--- config.mk ---
export PLATFORM = asap7
export DESIGN_NAME = sae_min_select_flat
export DESIGN_NICKNAME = d
export VERILOG_FILES = /design/src/rtl/me_pkg.sv /design/src/rtl/sae_min_select_if.sv /design/src/rtl/mv_counter.sv /design/src/rtl/sae_min_select.sv /design/src/flat_wrapper.sv
export SDC_FILE = /design/constraint.sdc
export NUM_CORES = 1
export LEC_CHECK = 0
export ABC_AREA = 1
export BUFFER_PORTS_ARGS = -buffer_cell BUFx2_ASAP7_75t_R
export CORE_MARGIN = 1
export CORE_UTILIZATION = 65
export CORNER = WC
export CTS_BUF_LIST = BUFx2_ASAP7_75t_R BUFx4_ASAP7_75t_R BUFx8_ASAP7_75t_R
export CTS_CLUSTER_DIAMETER = 40
export DETAILED_ROUTE_END_ITERATION = 16
export PLACE_DENSITY = 0.95
export SETUP_SLACK_MARGIN = 2.0
export SYNTH_ARGS = -nofsm -noshare
export SYNTH_HDL_FRONTEND = slang
export SYNTH_SLANG_ARGS = --single-unit
--- constraint.sdc ---
# times in ps, capacitances in fF
create_clock -name i_clk -period 1050 [get_ports i_clk]
set_input_delay 0 -clock i_clk [delete_from_list [all_inputs] [get_ports i_clk]]
set_output_delay 0 -clock i_clk [all_outputs]
set_load 10 [all_outputs]
--- src/rtl/me_pkg.sv ---
// Shared motion-estimation definitions: SAE result width, default search size and
// the min-select state encoding, used by both the SAE processor and sae_min_select.
package me_pkg;

    localparam int SAE_WIDTH            = 10;
    localparam int DEFAULT_SEARCH_WIDTH = 4;

    typedef enum logic [1:0] {
        IDLE    = 2'd0,
        COLLECT = 2'd1,
        DONE    = 2'd2
    } me_state_e;

    // A search of width 1 still needs a 1-bit coordinate to keep ports legal.
    function automatic int coord_width(input int search_width);
        return (search_width > 1) ? $clog2(search_width) : 1;
    endfunction

endpackage

--- src/rtl/sae_min_select_if.sv ---
// Candidate stream and result bus of sae_min_select; master drives candidates,
// slave is the min-select block.
interface sae_min_select_if #(
    parameter int SEARCH_WIDTH = me_pkg::DEFAULT_SEARCH_WIDTH,
    parameter int SAE_WIDTH    = me_pkg::SAE_WIDTH
);
    localparam int CW = me_pkg::coord_width(SEARCH_WIDTH);

    logic                 i_start;
    logic                 i_sae_valid;
    logic [SAE_WIDTH-1:0] i_sae_result;
    logic                 o_sae_ready;
    logic [SAE_WIDTH-1:0] o_best_sae;
    logic [CW-1:0]        o_best_x;
    logic [CW-1:0]        o_best_y;
    logic                 o_done;

    modport master (
        output i_start, i_sae_valid, i_sae_result,
        input  o_sae_ready, o_best_sae, o_best_x, o_best_y, o_done
    );

    modport slave (
        input  i_start, i_sae_valid, i_sae_result,
        output o_sae_ready, o_best_sae, o_best_x, o_best_y, o_done
    );

endinterface

--- src/rtl/mv_counter.sv ---
// Raster (x fastest) position counter over a SEARCH_WIDTH x SEARCH_WIDTH grid,
// with synchronous clear, advance enable and a last-position flag.
module mv_counter
    import me_pkg::*;
#(
    parameter int SEARCH_WIDTH = DEFAULT_SEARCH_WIDTH,
    localparam int CW          = coord_width(SEARCH_WIDTH)
) (
    input  logic          i_clk,
    input  logic          i_rst,
    input  logic          i_clear,
    input  logic          i_enable,
    output logic [CW-1:0] o_x,
    output logic [CW-1:0] o_y,
    output logic          o_last
);

    localparam logic [CW-1:0] LAST_POS = CW'(SEARCH_WIDTH - 1);

    logic [CW-1:0] x_q, x_d;
    logic [CW-1:0] y_q, y_d;

    // NOTE: every always_comb output gets a default first, so no path leaves it unassigned (no latch).
    always_comb begin
        x_d = x_q;
        y_d = y_q;
        if (i_enable) begin
            if (x_q == LAST_POS) begin
                x_d = '0;
                y_d = (y_q == LAST_POS) ? '0 : y_q + 1'b1;
            end else begin
                x_d = x_q + 1'b1;
            end
        end
    end

    // NOTE: state registers use non-blocking assignments so all flops update together at the edge.
    always_ff @(posedge i_clk) begin
        if (i_rst || i_clear) begin
            x_q <= '0;
            y_q <= '0;
        end else begin
            x_q <= x_d;
            y_q <= y_d;
        end
    end

    assign o_x    = x_q;
    assign o_y    = y_q;
    assign o_last = (x_q == LAST_POS) && (y_q == LAST_POS);

endmodule

--- src/rtl/sae_min_select.sv ---
// Selects the minimum SAE (first occurrence wins ties) over one candidate search.
// Optional macro SAE_EARLY_EXIT_EN: an accepted SAE of 0 ends the search at once.
module sae_min_select #(
    parameter int SEARCH_WIDTH = me_pkg::DEFAULT_SEARCH_WIDTH,
    parameter int SAE_WIDTH    = me_pkg::SAE_WIDTH
) (
    input  logic            i_clk,
    input  logic            i_rst,
    sae_min_select_if.slave bus
);
    import me_pkg::*;

    localparam int CW = coord_width(SEARCH_WIDTH);

    me_state_e            state_q;
    logic [SAE_WIDTH-1:0] min_q, min_d;
    logic [CW-1:0]        min_x_q, min_x_d;
    logic [CW-1:0]        min_y_q, min_y_d;
    logic [SAE_WIDTH-1:0] best_sae_q;
    logic [CW-1:0]        best_x_q;
    logic [CW-1:0]        best_y_q;
    logic                 ready_q;
    logic                 done_q;

    logic [CW-1:0]        cnt_x;
    logic [CW-1:0]        cnt_y;
    logic                 cnt_last;
    logic                 accept;
    logic                 finish;

    // ready_q is high exactly while in COLLECT, so it doubles as the state qualifier.
    assign accept = bus.i_sae_valid && ready_q;

    mv_counter #(
        .SEARCH_WIDTH (SEARCH_WIDTH)
    ) u_mv_counter (
        .i_clk    (i_clk),
        .i_rst    (i_rst),
        .i_clear  (bus.i_start),
        .i_enable (accept && !bus.i_start),
        .o_x      (cnt_x),
        .o_y      (cnt_y),
        .o_last   (cnt_last)
    );

    always_comb begin
        min_d   = min_q;
        min_x_d = min_x_q;
        min_y_d = min_y_q;
        if (accept && (bus.i_sae_result < min_q)) begin
            min_d   = bus.i_sae_result;
            min_x_d = cnt_x;
            min_y_d = cnt_y;
        end
`ifdef SAE_EARLY_EXIT_EN
        finish = accept && (cnt_last || (bus.i_sae_result == '0));
`else
        finish = accept && cnt_last;
`endif
    end

    always_ff @(posedge i_clk) begin
        if (i_rst) begin
            state_q    <= IDLE;
            min_q      <= '1;
            min_x_q    <= '0;
            min_y_q    <= '0;
            best_sae_q <= '1;
            best_x_q   <= '0;
            best_y_q   <= '0;
            ready_q    <= 1'b0;
            done_q     <= 1'b0;
        end else begin
            done_q <= 1'b0;
            // A start from any state (including an abandoned COLLECT or the DONE cycle) restarts at (0,0).
            if (bus.i_start) begin
                state_q <= COLLECT;
                min_q   <= '1;
                min_x_q <= '0;
                min_y_q <= '0;
                ready_q <= 1'b1;
            end else begin
                case (state_q)
                    IDLE: ;
                    COLLECT: begin
                        min_q   <= min_d;
                        min_x_q <= min_x_d;
                        min_y_q <= min_y_d;
                        if (finish) begin
                            state_q    <= DONE;
                            ready_q    <= 1'b0;
                            done_q     <= 1'b1;
                            best_sae_q <= min_d;
                            best_x_q   <= min_x_d;
                            best_y_q   <= min_y_d;
                        end
                    end
                    DONE: state_q <= IDLE;
                    default: begin
                        state_q <= IDLE;
                        ready_q <= 1'b0;
                    end
                endcase
            end
        end
    end

    assign bus.o_sae_ready = ready_q;
    assign bus.o_best_sae  = best_sae_q;
    assign bus.o_best_x    = best_x_q;
    assign bus.o_best_y    = best_y_q;
    assign bus.o_done      = done_q;

endmodule

--- src/flat_wrapper.sv ---
// flat-port wrapper written by rule: the top's interface ports become plain ports
module sae_min_select_flat import me_pkg::*;
#(
    parameter int SEARCH_WIDTH = me_pkg::DEFAULT_SEARCH_WIDTH,
    parameter int SAE_WIDTH    = me_pkg::SAE_WIDTH
)
  (i_clk, i_rst, bus_i_start, bus_i_sae_valid, bus_i_sae_result, bus_o_sae_ready, bus_o_best_sae, bus_o_best_x, bus_o_best_y, bus_o_done);
  sae_min_select_if #(.SEARCH_WIDTH(SEARCH_WIDTH), .SAE_WIDTH(SAE_WIDTH)) bus_i ();
  input  logic i_clk;
  input  logic i_rst;
  input wire logic [$bits(bus_i.i_start)-1:0] bus_i_start;
  input wire logic [$bits(bus_i.i_sae_valid)-1:0] bus_i_sae_valid;
  input wire logic [$bits(bus_i.i_sae_result)-1:0] bus_i_sae_result;
  output wire logic [$bits(bus_i.o_sae_ready)-1:0] bus_o_sae_ready;
  output wire logic [$bits(bus_i.o_best_sae)-1:0] bus_o_best_sae;
  output wire logic [$bits(bus_i.o_best_x)-1:0] bus_o_best_x;
  output wire logic [$bits(bus_i.o_best_y)-1:0] bus_o_best_y;
  output wire logic [$bits(bus_i.o_done)-1:0] bus_o_done;
  assign bus_i.i_start = bus_i_start;
  assign bus_i.i_sae_valid = bus_i_sae_valid;
  assign bus_i.i_sae_result = bus_i_sae_result;
  assign bus_o_sae_ready = bus_i.o_sae_ready;
  assign bus_o_best_sae = bus_i.o_best_sae;
  assign bus_o_best_x = bus_i.o_best_x;
  assign bus_o_best_y = bus_i.o_best_y;
  assign bus_o_done = bus_i.o_done;
  sae_min_select #(.SEARCH_WIDTH(SEARCH_WIDTH), .SAE_WIDTH(SAE_WIDTH)) u_core (.i_clk(i_clk), .i_rst(i_rst), .bus(bus_i));
endmodule
# Yosys cells after proc, flatten, opt, wreduce, memory -nomap -nowiden
# Index checks and enable logic that the tools add are counted.
# word_totals
regBits,36
inputBits,14
output_inout_bits,16
wordCells,54
# op_classes
n_addsub,2
n_lt_le_gt_ge,1
n_eq_ne,8
mux,12
n_bitwise,3
n_reduce_logical,16
# op_table
op,count
$lt A10 B10 Y1,1
$mux W10,1
$mux W2,5
$reduce_and A2 Y1,4
$eq A2 B2 Y1 const B,3
$logic_and A1 B1 Y1,5
$add A2 B1 Y2 const B,2
$mux W1,4
$ne A2 B1 Y1 const B,2
$pmux W2 S2,1
$reduce_or A2 Y1,2
$ne A3 B2 Y1 const B,1
$not A1 Y1,3
$reduce_and A3 Y1,1
$reduce_or A3 Y1,1
$eq A2 B1 Y1 const B,1
$logic_not A2 Y1,1
$ne A2 B2 Y1 const B,1
$pmux W1 S2,1
$logic_not A1 Y1,1
$logic_or A1 B1 Y1,1

# Logic depth before layout (Yosys ltp)
# Gate-level depths: netlist (run 1).
# logic_depth
ltp_word,6
ltp_mapped,10

# Hierarchy
# Synthesis (run 1) repeated with hierarchy kept, for this count alone.
# unflattened
cells_unflattened,265
hier_area_um2,34.759
# by_module_without_submodules
module,n_inst,cells_per_inst,area_each_um2,seq_area_each_um2
sae_min_select,1,238,31.478,9.331
mv_counter,1,27,3.280,1.166

# Least setup slack after synthesis (run 1)
# OpenSTA, ideal clock, no wires.
# synth_timing
path_kind,flip-flop to flip-flop
from,register u_core.min_q[5]
to,"register u_core.best_sae_q[3], in the netlist u_core.bus.o_best_sae[3]"
setup_ps,9.8
t_arrival_ps,394.1
path_slack_ps,646.1
stages_incl_launch_ff,10
n_path_buf,1
path_cell_list,DFFHQNx1 > NAND2x2 > INVx2 > AOI21x1 > NOR3x1 > AOI21x1 > BUFx12f > NOR2x2 > OAI21x1 > NAND2x1
# synth_via
elab_chain_cells,3
# synth_lines
element,line_no,source
from (decl),sae_min_select.sv:16,"logic [SAE_WIDTH-1:0] min_q, min_d;"
from (signal assigned),sae_min_select.sv:86,min_q <= min_d;
$lt A10 B10 Y1,sae_min_select.sv:50,if (accept && (bus.i_sae_result < min_q)) begin
$logic_and A1 B1 Y1,sae_min_select.sv:50,
$mux W10,sae_min_select.sv:50,
to (signal assigned),sae_min_select.sv:93,best_sae_q <= min_d;
to (decl),sae_min_select.sv:19,logic [SAE_WIDTH-1:0] best_sae_q;
# Every way passes these cells.
# A chain may end at the register's enable or synchronous reset.

# Worst setup path after layout (run 1)
# layout_timing
from,register u_core.min_q[5]
to,"register u_core.best_sae_q[9], in the netlist u_core.bus.o_best_sae[9]"
# The elaborated chain is that of the path after synthesis.

==> qor.yml, run 1 <==
status: "finished, final reports clean"
synth_area_um2: 32.6
cts.sinks: 36
path_cells: "INVx1 > NAND2x1 > AOI21x1 > NOR3x1 > AOI21x1 > BUFx2 > NOR2x1 > OAI21x1 > NAND2x1"
finClkSkew_ps: 7.88
gp_congestion: 0.529
grt_max_degree: 27
grt_overflow: 0
final_cell_mix: "BUFx2 (52), INVx1 (41), NAND2x1 (36), DFFHQNx1 (36), OAI21x1 (28)"
path_class: "flip-flop to flip-flop"
setup_viol: 0
wl_per_cell_um: 1.52
root_buffer: "BUFx2"
grt_first_pass_wirelength_um: 911
wl_um: 540
rsz0062_at_grt: "false"
die_h_um: 9.09
required_ps: 1106
hold_violations: 0
vias_per_cell: 6.19
worstSkewPairLatency_ps: 79
relSlewSlack_pct: 36.7
maxCapViolations: 0
final_common_cell: "BUFx2"
post_cts.repair.setup_buffers: 0
fin_crit_sh_pct: 59.0
worstPathArrival_ps: 676
min_period_ps: 620
drt_iter0_markers: 35
syn_inst: 264
cts_inserted_buffers: 5
hold_buffers: 15
cts_resized: 0
tns_ps: 0
hold_class: "input pin to flip-flop"
tritoncts: "built"
track_usage_pct: 8.96
final_antenna_net_count: 0
wl_m2_um: 189
tightestPinTransition_ps: 203
avgSynthCellArea_um2: 0.124
p_leak_nw: 416
pre_cts_ws_ps: 440
antenna_cells: 0
critical_path.max_fanout: 11
dr.pass1.iters: 2
synth_cell_types: 24
route.m4.wl_um: 38
drv_slew: 0
htreeDepth: 2
ys_seq_area_share_pct: 32.2
clk_pin_slew_ps: 55
drive_above_1_share_pct: 35.0
area_delta_synth_final_pct: 13.6
clock_path_buffers: 2
max_stage_delay_ps: 129
fin_util_pct: 78.3
port_buffers: 29
ys_warn_count: 1
fin_ws_ps: 430
post-route-drc-count: 0
std_cell_rows: 25
fin_total_pwr_mw: 0.0650
core_um2: 47.4
fmax_mhz: 1610
dieArea_um2: 82.6
ir_drop_mv: 0.542
hpwl_um: 406
syn-num-nets: 278
slowest_stage: "DFFHQNx1"
powerDensity_nw_per_um2: 1750
pin_count: 30
wl_m3_um: 291
worst_setup_path_end_kind: "flip-flop"
start_kind: "flip-flop"
fp.dieW_um: 9.09
fin_nets: 319
initial_utilization_pct: 68.9
vias: 2205
ys_ff_latch: 36
grt_pass1_vias: 2195
-- cells by family after synthesis --
family | synth area share [%]
buffers and inverters | 8.93
AND/OR/NAND/NOR | 27.1
AO/OA/AOI/OAI | 29.9
flip-flops | 32.2
XOR/XNOR | 1.97
-- flip-flops by register name, indices dropped and copies added, names as in the netlist, 2 cells and up --
register,count
u_core.bus.o_best_sae,10
u_core.bus.o_best_x,2
u_core.bus.o_best_y,2
u_core.min_q,10
u_core.min_x_q,2
u_core.min_y_q,2
u_core.state_q,2
u_core.u_mv_counter.o_x,2
u_core.u_mv_counter.o_y,2
-- layout make-up --
class                   count  area [um^2]
clock buffers               7        0.612
clock inverters             1       0.0875
fillers                   252         10.3
inverters                  42         1.85
multi-input cells         174         19.2
flip-flops and latches     36         10.5
well taps                  50         1.46
repair buffers             46         3.35
-- through the flow --
stage	area [um^2]	hold slack (ps)	std cells
2_1_floorplan	32.6	-4.92	264
3_3_place_gp	35.3	29.8	333
3_5_place_dp	35.3	30.3	333
4_1_cts	37.1	5.04	356
5_1_grt	37.1	6.88	356
6_report	37.1	7.60	356
-- Yosys cell counts --
master	instances	area, um^2
OR2x2	1	0.0875
NOR3x1	1	0.160
OA21x2	23	2.35
NAND2x2	11	1.60
OAI21x1	28	3.27
AOI221x1	1	0.204
BUFx12f	1	0.262
XOR2x2	4	0.642
NOR2x2	7	1.02
OR3x1	1	0.0875
AOI21x1	12	1.40
OA211x2	1	0.117
AND4x1	1	0.102
AOI211x1	10	1.75
NAND2x1	36	3.15
AND3x1	4	0.350
AOI22x1	1	0.146
NOR2x1	21	1.84
DFFHQNx1	36	10.5
BUFx2	11	0.802
INVx2	1	0.0583
INVx1	41	1.79
AND2x2	5	0.437
AO21x1	6	0.525
-- metal layers --
metal	track usage (%)	share of wire, %
M5	3.19	3.9
M4	2.64	7.0
M2	17.2	35
M7	0	0
M6	0	0
M3	20.1	54
-- path summary, 6_finish.rpt --
check,from,to,slack (ps),cells after the start
min reg2reg,u_core.bus.o_best_y[1]$_SDFFE_PP0P_,u_core.bus.o_best_y[1]$_SDFFE_PP0P_,101,3
min,bus_i_sae_valid,u_core.u_mv_counter.o_x[0]$_SDFFE_PP0P_,8,6
max reg2reg,u_core.min_q[5]$_SDFFE_PP1P_,u_core.bus.o_best_sae[9]$_SDFFE_PP1P_,430,9
max,u_core.min_q[5]$_SDFFE_PP1P_,u_core.bus.o_best_sae[9]$_SDFFE_PP1P_,430,9
-- power by group --
| group | total, mW | switching [mW] | internal [mW] |
|---|---|---|---|
| Combinational | 0.0132 | 0.00804 | 0.00488 |
| Clock | 0.0183 | 0.0109 | 0.00743 |
| Sequential | 0.0335 | 0.000896 | 0.0325 |
| Total | 0.0650 | 0.0198 | 0.0448 |
-- worst max-delay path, delay by kind of cell, from the launching register on --
family	cells	cell delay (ps)
compound gates	3	158
simple gates	4	180
buf+inv	2	127
flops	1	129
Power figures use the tool's default switching activity.
==> run 2, diff against run 1 <==
- ABC_AREA: 1 -> 0
- CORE_UTILIZATION: 65 -> 59
- PLACE_DENSITY: 0.95 -> 0.92
- clock period: 1050 -> 580 ps (I/O delays scaled with it)
==> qor.yml, run 2 <==
status: "finished, final reports clean"
final_cell_mix: "BUFx2 (56), DFFHQNx1 (36), INVx1 (32)"
async_reset_ff_share_pct: 0  # unchanged
min_period_ps: 468  # -152 ps
start_kind: "flip-flop"
cts.sinks: 36  # unchanged
clock_path_buffers: 2  # unchanged
seqCellArea_um2: 10.5  # unchanged
p_leak_nw: 382  # -8.2%
fin_nets: 265  # -17%
whs_path_depth: 4  # -2
core_um2: 43.7  # -7.7%
final_common_cell: "BUFx2"
ys_seq_area_share_pct: 38.5  # +6.3 points
powerDensity_nw_per_um2: 3330  # +90%
syn_inst: 206  # -22%
port_buffers: 29  # unchanged
ys_warn_count: 1  # unchanged
clk_pin_slew_ps: 50  # -5 ps
worstPathArrival_ps: 542  # -134 ps
drt_iter0_markers: 40  # +14%
ys_ff_latch: 36  # unchanged
grt_max_degree: 17  # -37%
fin_util_pct: 73.4  # -4.9 points
grt_overflow: 0  # unchanged
tns_ps: 0  # unchanged
r2r_slack_ps: 112  # -318 ps
synthMostInstantiatedCell: "DFFHQNx1"
ir_drop_mv: 0.946  # +75%
drive_above_1_share_pct: 39.4  # +4.5 points
hold_violations: 0  # unchanged
dr.pass1.iters: 3  # +1
yosys-top-cells-area: "DFFHQNx1 (38%), AND3x1 (8.0%), OA22x2 (5.9%)"
cts_inserted_buffers: 5  # unchanged
hold_start: "bus_i_start"
post-route-drc-count: 0  # unchanged
synth_area_um2: 27.3  # -16%
worst_setup_path_end_kind: "flip-flop"
synth_top_cell_area_share_pct: 38.5  # +6.3 points
antenna_cells: 0  # unchanged
fin_ws_ps: 112  # -318 ps
maxCapViolations: 0  # unchanged
die_h_um: 8.80  # -3.1%
hpwl_um: 373  # -8.2%
gp_congestion: 0.496  # -6.3%
multi_input_area_um2: 14.4  # -25%
fin_crit_sh_pct: 80.6  # +22 points
synth_cell_types: 30  # +25%
avgSynthCellArea_um2: 0.132  # +7.1%
finClkSkew_ps: 7.68  # -0.198 ps
ys.flop_type: "DFFHQNx1"
pin_count: 30  # unchanged
hold_ws_ps: 5.88  # -1.72 ps
track_usage_pct: 8.98  # +0.013 points
initial_utilization_pct: 62.4  # -6.5 points
grt_pass1_vias: 1995  # -9.1%
htreeDepth: 2  # unchanged
r2r_cells: 6  # -3
dieArea_um2: 77.5  # -6.2%
post_cts.repair.setup_buffers: 0  # unchanged
path_class: "flip-flop to flip-flop"
worstSkewPairLatency_ps: 78  # about the same
std_cell_rows: 24  # -4.0%
drv_slew: 0  # unchanged
hold_class: "input pin to flip-flop"
place_area_um2: 30.2  # -14%
fp.dieW_um: 8.80  # -3.1%
area_delta_synth_final_pct: 17.6
tightestPinTransition_ps: 199  # -3.36 ps
fmax_mhz: 2140  # +33%
required_ps: 654  # -452 ps
hold_path_end: "u_core.state_q[0]$_SDFFE_PP0P_"
worst_r2r_endpoint: "u_core.min_q[0]$_SDFFE_PP1P_"
final_area_um2: 32.1  # -13%
synth_common_cells: "DFFHQNx1 (36), INVx1 (32), AND3x1 (25)"
final_antenna_net_count: 0  # unchanged
syn-num-nets: 220  # -21%
vias: 2073  # -6.0%
relSlewSlack_pct: 37.7  # +1.1 points
rsz0062_at_grt: "false"
wl_um: 524  # -3.0%
fillCellCount: 214  # -15%
setup_viol: 0  # unchanged
wl_per_cell_um: 1.75  # +16%
r2r-start: "u_core.min_q[8]$_SDFFE_PP1P_"
root_buffer: "BUFx2"
synth_top_cell_by_area: "DFFHQNx1"
tritoncts: "built"
grt_first_pass_wirelength_um: 887  # -2.6%
critical_path.max_fanout: 15  # +4
pre_cts_ws_ps: 125  # -316 ps
vias_per_cell: 6.93  # +12%
## run 2: worst max path at each step
stage                                                 end  slack [ps]                                     from
floorplan           u_core.bus.o_best_sae[5]$_SDFFE_PP1P_         160  u_core.u_mv_counter.o_x[1]$_SDFFE_PP0P_
global placement             u_core.min_q[7]$_SDFFE_PP1P_         135             u_core.min_q[8]$_SDFFE_PP1P_
detailed placement           u_core.min_q[9]$_SDFFE_PP1P_         125             u_core.min_q[9]$_SDFFE_PP1P_
CTS                          u_core.min_q[0]$_SDFFE_PP1P_         117             u_core.min_q[8]$_SDFFE_PP1P_
global route                 u_core.min_q[3]$_SDFFE_PP1P_          96             u_core.min_q[8]$_SDFFE_PP1P_
finish                       u_core.min_q[0]$_SDFFE_PP1P_         112             u_core.min_q[8]$_SDFFE_PP1P_
## run 2: routing by layer
layer | track usage, % | wire length (um)
M2 | 19.1 | 188
M3 | 18.0 | 254
M4 | 3.70 | 60
M5 | 2.92 | 20
M6 | 0 | 0
M7 | 0 | 0
## run 2: power breakdown
group / internal (mW) / switching (mW)
registers: 0.0580 / 0.000667
clock network: 0.0159 / 0.0178
logic: 0.00669 / 0.00742
## run 2: repair_timing
action                    in CTS  in global routing
hold endpoints to repair      15                  0
hold buffers                  16                  0
gates resized for setup        0                  0
## run 2: logic make-up after synthesis
family / Yosys count / synth area share, %
AOI/OAI and AO/OA: 71 / 34.1
xor gates and xnor gates: 3 / 1.87
buffers and inverters: 45 / 8.87
DFF: 36 / 38.5
and+or+nand+nor: 51 / 16.7
## run 2: final cells by class
class / count / area share (%)
Clock buffer: 7 / 2.23
Inverter: 32 / 4.36
Multi-Input combinational cell: 125 / 44.8
Sequential cell: 36 / 32.7
Tap cell: 48 / 4.36
Timing Repair Buffer: 51 / 11.6
## run 2: stage by stage
stage | cells | total power, mW
after floorplan | 206 | 0.0711
after global placement | 276 | 0.0740
after detailed placement | 276 | 0.0742
after CTS | 299 | 0.107
after global routing | 299 | 0.109
final | 299 | 0.107
## run 2: critical path: stages, from the launching register on
cell      delay (ps)
DFFHQNx1         111
XNOR2x1           45
OR4x1             61
NAND2x1           27
BUFx2             63
NOR2x1            85
AO221x1           69
==> run 3, diff against run 2 <==
- CORE_UTILIZATION: 59 -> 53
- PLACE_DENSITY: 0.92 -> 0.88
- clock period: 580 -> 415 ps (I/O delays scaled with it)
==> qor.yml, run 3 (synthesized netlist as in run 2, its figures left out) <==
gp_congestion: 0.496  # +0.10%
path_cells: "OR2x2 > OR5x1 > OR3x2 > BUFx6f > AO21x1 > OA22x2"
worstPathArrival_ps: 486  # -56 ps
htreeDepth: 2  # unchanged
final_antenna_net_count: 0  # unchanged
track_usage_pct: 8.19  # -0.79 points
initial_utilization_pct: 54.5  # -7.9 points
antenna_cells: 0  # unchanged
dieArea_um2: 84.2  # +8.7%
drt_iter0_markers: 39  # -2.5%
fin_total_pwr_mw: 0.151  # +41%
r2r-start: "u_core.u_mv_counter.o_x[0]$_SDFFE_PP0P_"
hpwl_um: 374  # +0.38%
min_period_ps: 411  # -56.5 ps
rsz0062_at_grt: "true"
slowest_stage: "DFFHQNx1"
grt_first_pass_wirelength_um: 897  # +1.1%
r2r_cells: 6  # unchanged
internal_power_mw: 0.114  # +41%
start_kind: "flip-flop"
path_class: "flip-flop to flip-flop"
hold_violations: 0  # unchanged
r2r_slack_ps: 4  # -108 ps
cts_inserted_buffers: 5  # unchanged
p_clk_share_pct: 31.6  # about the same
port_buffers: 29  # unchanged
crit_end: "u_core.bus.o_best_sae[2]$_SDFFE_PP1P_"
p_sw_share_pct: 24.5  # +0.28 points
die_h_um: 9.18  # +4.3%
post-route-drc-count: 0  # unchanged
final_common_cell: "BUFx2"
fillCellCount: 245  # +14%
wl_m3_um: 267  # +5.1%
route.m4.wl_um: 45  # -25%
dr.pass1.iters: 4  # +1
status: "finished, final reports clean"
relSlewSlack_pct: 53.3  # +16 points
final_cell_mix: "BUFx2 (61), DFFHQNx1 (36), INVx1 (32)"
drv_slew: 0  # unchanged
combPwrFrac_pct: 14.2  # +0.8 points
tritoncts: "built"
hold_class: "input pin to flip-flop"
critical_path.max_fanout: 6  # -9
wl_m2_um: 213  # +13%
wl_per_cell_um: 1.72  # -2.1%
wl_um: 544  # +3.8%
fp.dieW_um: 9.18  # +4.3%
worst_setup_path_end_kind: "flip-flop"
pwr-share-seq_pct: 54.3  # -0.7 points
grt_overflow: 0  # unchanged
worst_r2r_endpoint: "u_core.bus.o_best_sae[2]$_SDFFE_PP1P_"
p_leak_nw: 423  # +11%
ir_drop_mv: 1.26  # +33%
area_delta_synth_final_pct: 23.6
seqCellArea_um2: 10.5  # unchanged
powerDensity_nw_per_um2: 4470  # +34%
cts.sinks: 36  # unchanged
setup_viol: 0  # unchanged
startpoint: "u_core.u_mv_counter.o_x[0]$_SDFFE_PP0P_"
multi_input_area_um2: 14.4  # +0.51%
required_ps: 490  # -164 ps
vias: 2128  # +2.7%
fin_nets: 279  # +5.3%
fin_crit_sh_pct: 99.1  # +18 points
max_stage_delay_ps: 89  # -22 ps
drive_above_1_share_pct: 43.4  # +4.0 points
power_switching_mw: 0.0369  # +43%
core_um2: 50.0  # +14%
vias_per_cell: 6.71  # -3.2%
clk_pin_slew_ps: 49  # about the same
grt_max_degree: 17  # unchanged
tns_ps: 0  # unchanged
clock_path_buffers: 2  # unchanged
grt_pass1_vias: 2039  # +2.2%
root_buffer: "BUFx2"
pin_count: 30  # unchanged
worstSkewPairLatency_ps: 77  # about the same
maxCapViolations: 0  # unchanged
std_cell_rows: 26  # +8.3%
finClkSkew_ps: 6.64  # -1.04 ps
tightestPinTransition_ps: 149  # -49.8 ps
fmax_mhz: 2430  # +14%
==> run 3: changes by cell type in the layout (fill, tap and decap cells not counted), sizes merged <==
cell | before | now
BUF | 58 | 72
==> run 3: final cells by class <==
type                       count  share of cell area (%)
multi-input combinational    125                    42.8
clock buffer                   7                    2.12
sequential                    36                    31.1
timing repair buffer          65                    15.3
inverter                      32                    4.15
tap                           52                    4.49
==> run 3: metrics by stage <==
stage	cell area [um^2]	util [%]	hold WS (ps)	std cells	worst slack (ps)
2_1_floorplan	27.3	-	15.0	206	-3.57
3_3_place_gp	31.1	62.1	53.4	289	-3.55
3_5_place_dp	31.1	62.1	53.5	289	-11.1
4_1_cts	32.9	65.8	0.668	311	2.39
5_1_grt	33.7	67.4	0.276	317	-3.98
6_report	33.7	67.4	3.23	317	3.79
==> run 3: worst min path at each step <==
stage               slack, ps        start  depth (start not counted)                                       to
floorplan                  15  bus_i_start                          2  u_core.u_mv_counter.o_x[0]$_SDFFE_PP0P_
global placement           53  bus_i_start                          3  u_core.u_mv_counter.o_y[1]$_SDFFE_PP0P_
detailed placement         54  bus_i_start                          3  u_core.u_mv_counter.o_x[0]$_SDFFE_PP0P_
CTS                       0.7  bus_i_start                          4           u_core.state_q[0]$_SDFFE_PP0P_
global route              0.3  bus_i_start                          4           u_core.state_q[0]$_SDFFE_PP0P_
finish                      3  bus_i_start                          4           u_core.state_q[0]$_SDFFE_PP0P_
==> run 3: what timing repair did <==
item / in CTS / in global routing
hold buffers: 15 / 0
resized for setup: 2 / 4
gates cloned: 0 / 0
endpoints found under the hold margin: 16 / 0
pin swaps: 0 / 5
setup buffers: 0 / 6
endpoints found under the setup margin: 14 / 27
==> run 3: worst max-delay path, delay by kind of cell (launching register included) <==
| kind | cells | cell delay [ps] |
|---|---|---|
| buffers and inverters | 1 | 37 |
| DFF | 1 | 89 |
| AOI/OAI and AO/OA | 2 | 74 |
| and+or+nand+nor | 3 | 208 |
==> run 3: layer usage <==
metal  up-vias  track usage, %  part of all wire (%)
M7           -               0                     0
M6           0               0                     0
M5           0            2.70                   3.1
M4          22            2.44                   8.3
M3         114            16.6                    49
M2        1137            17.8                    39
M1         855               -                     -
==> run 3: power groups by stage <==
| stage | clock, mW | sequential (mW) | combinational (mW) |
|---|---|---|---|
| after CTS | 0.0480 | 0.0819 | 0.0208 |
| final | 0.0476 | 0.0819 | 0.0214 |
| after detailed placement | 0 | 0.0854 | 0.0189 |
| after global placement | 0 | 0.0854 | 0.0186 |
| after global routing | 0.0502 | 0.0819 | 0.0222 |
| after floorplan | 0 | 0.0854 | 0.0138 |
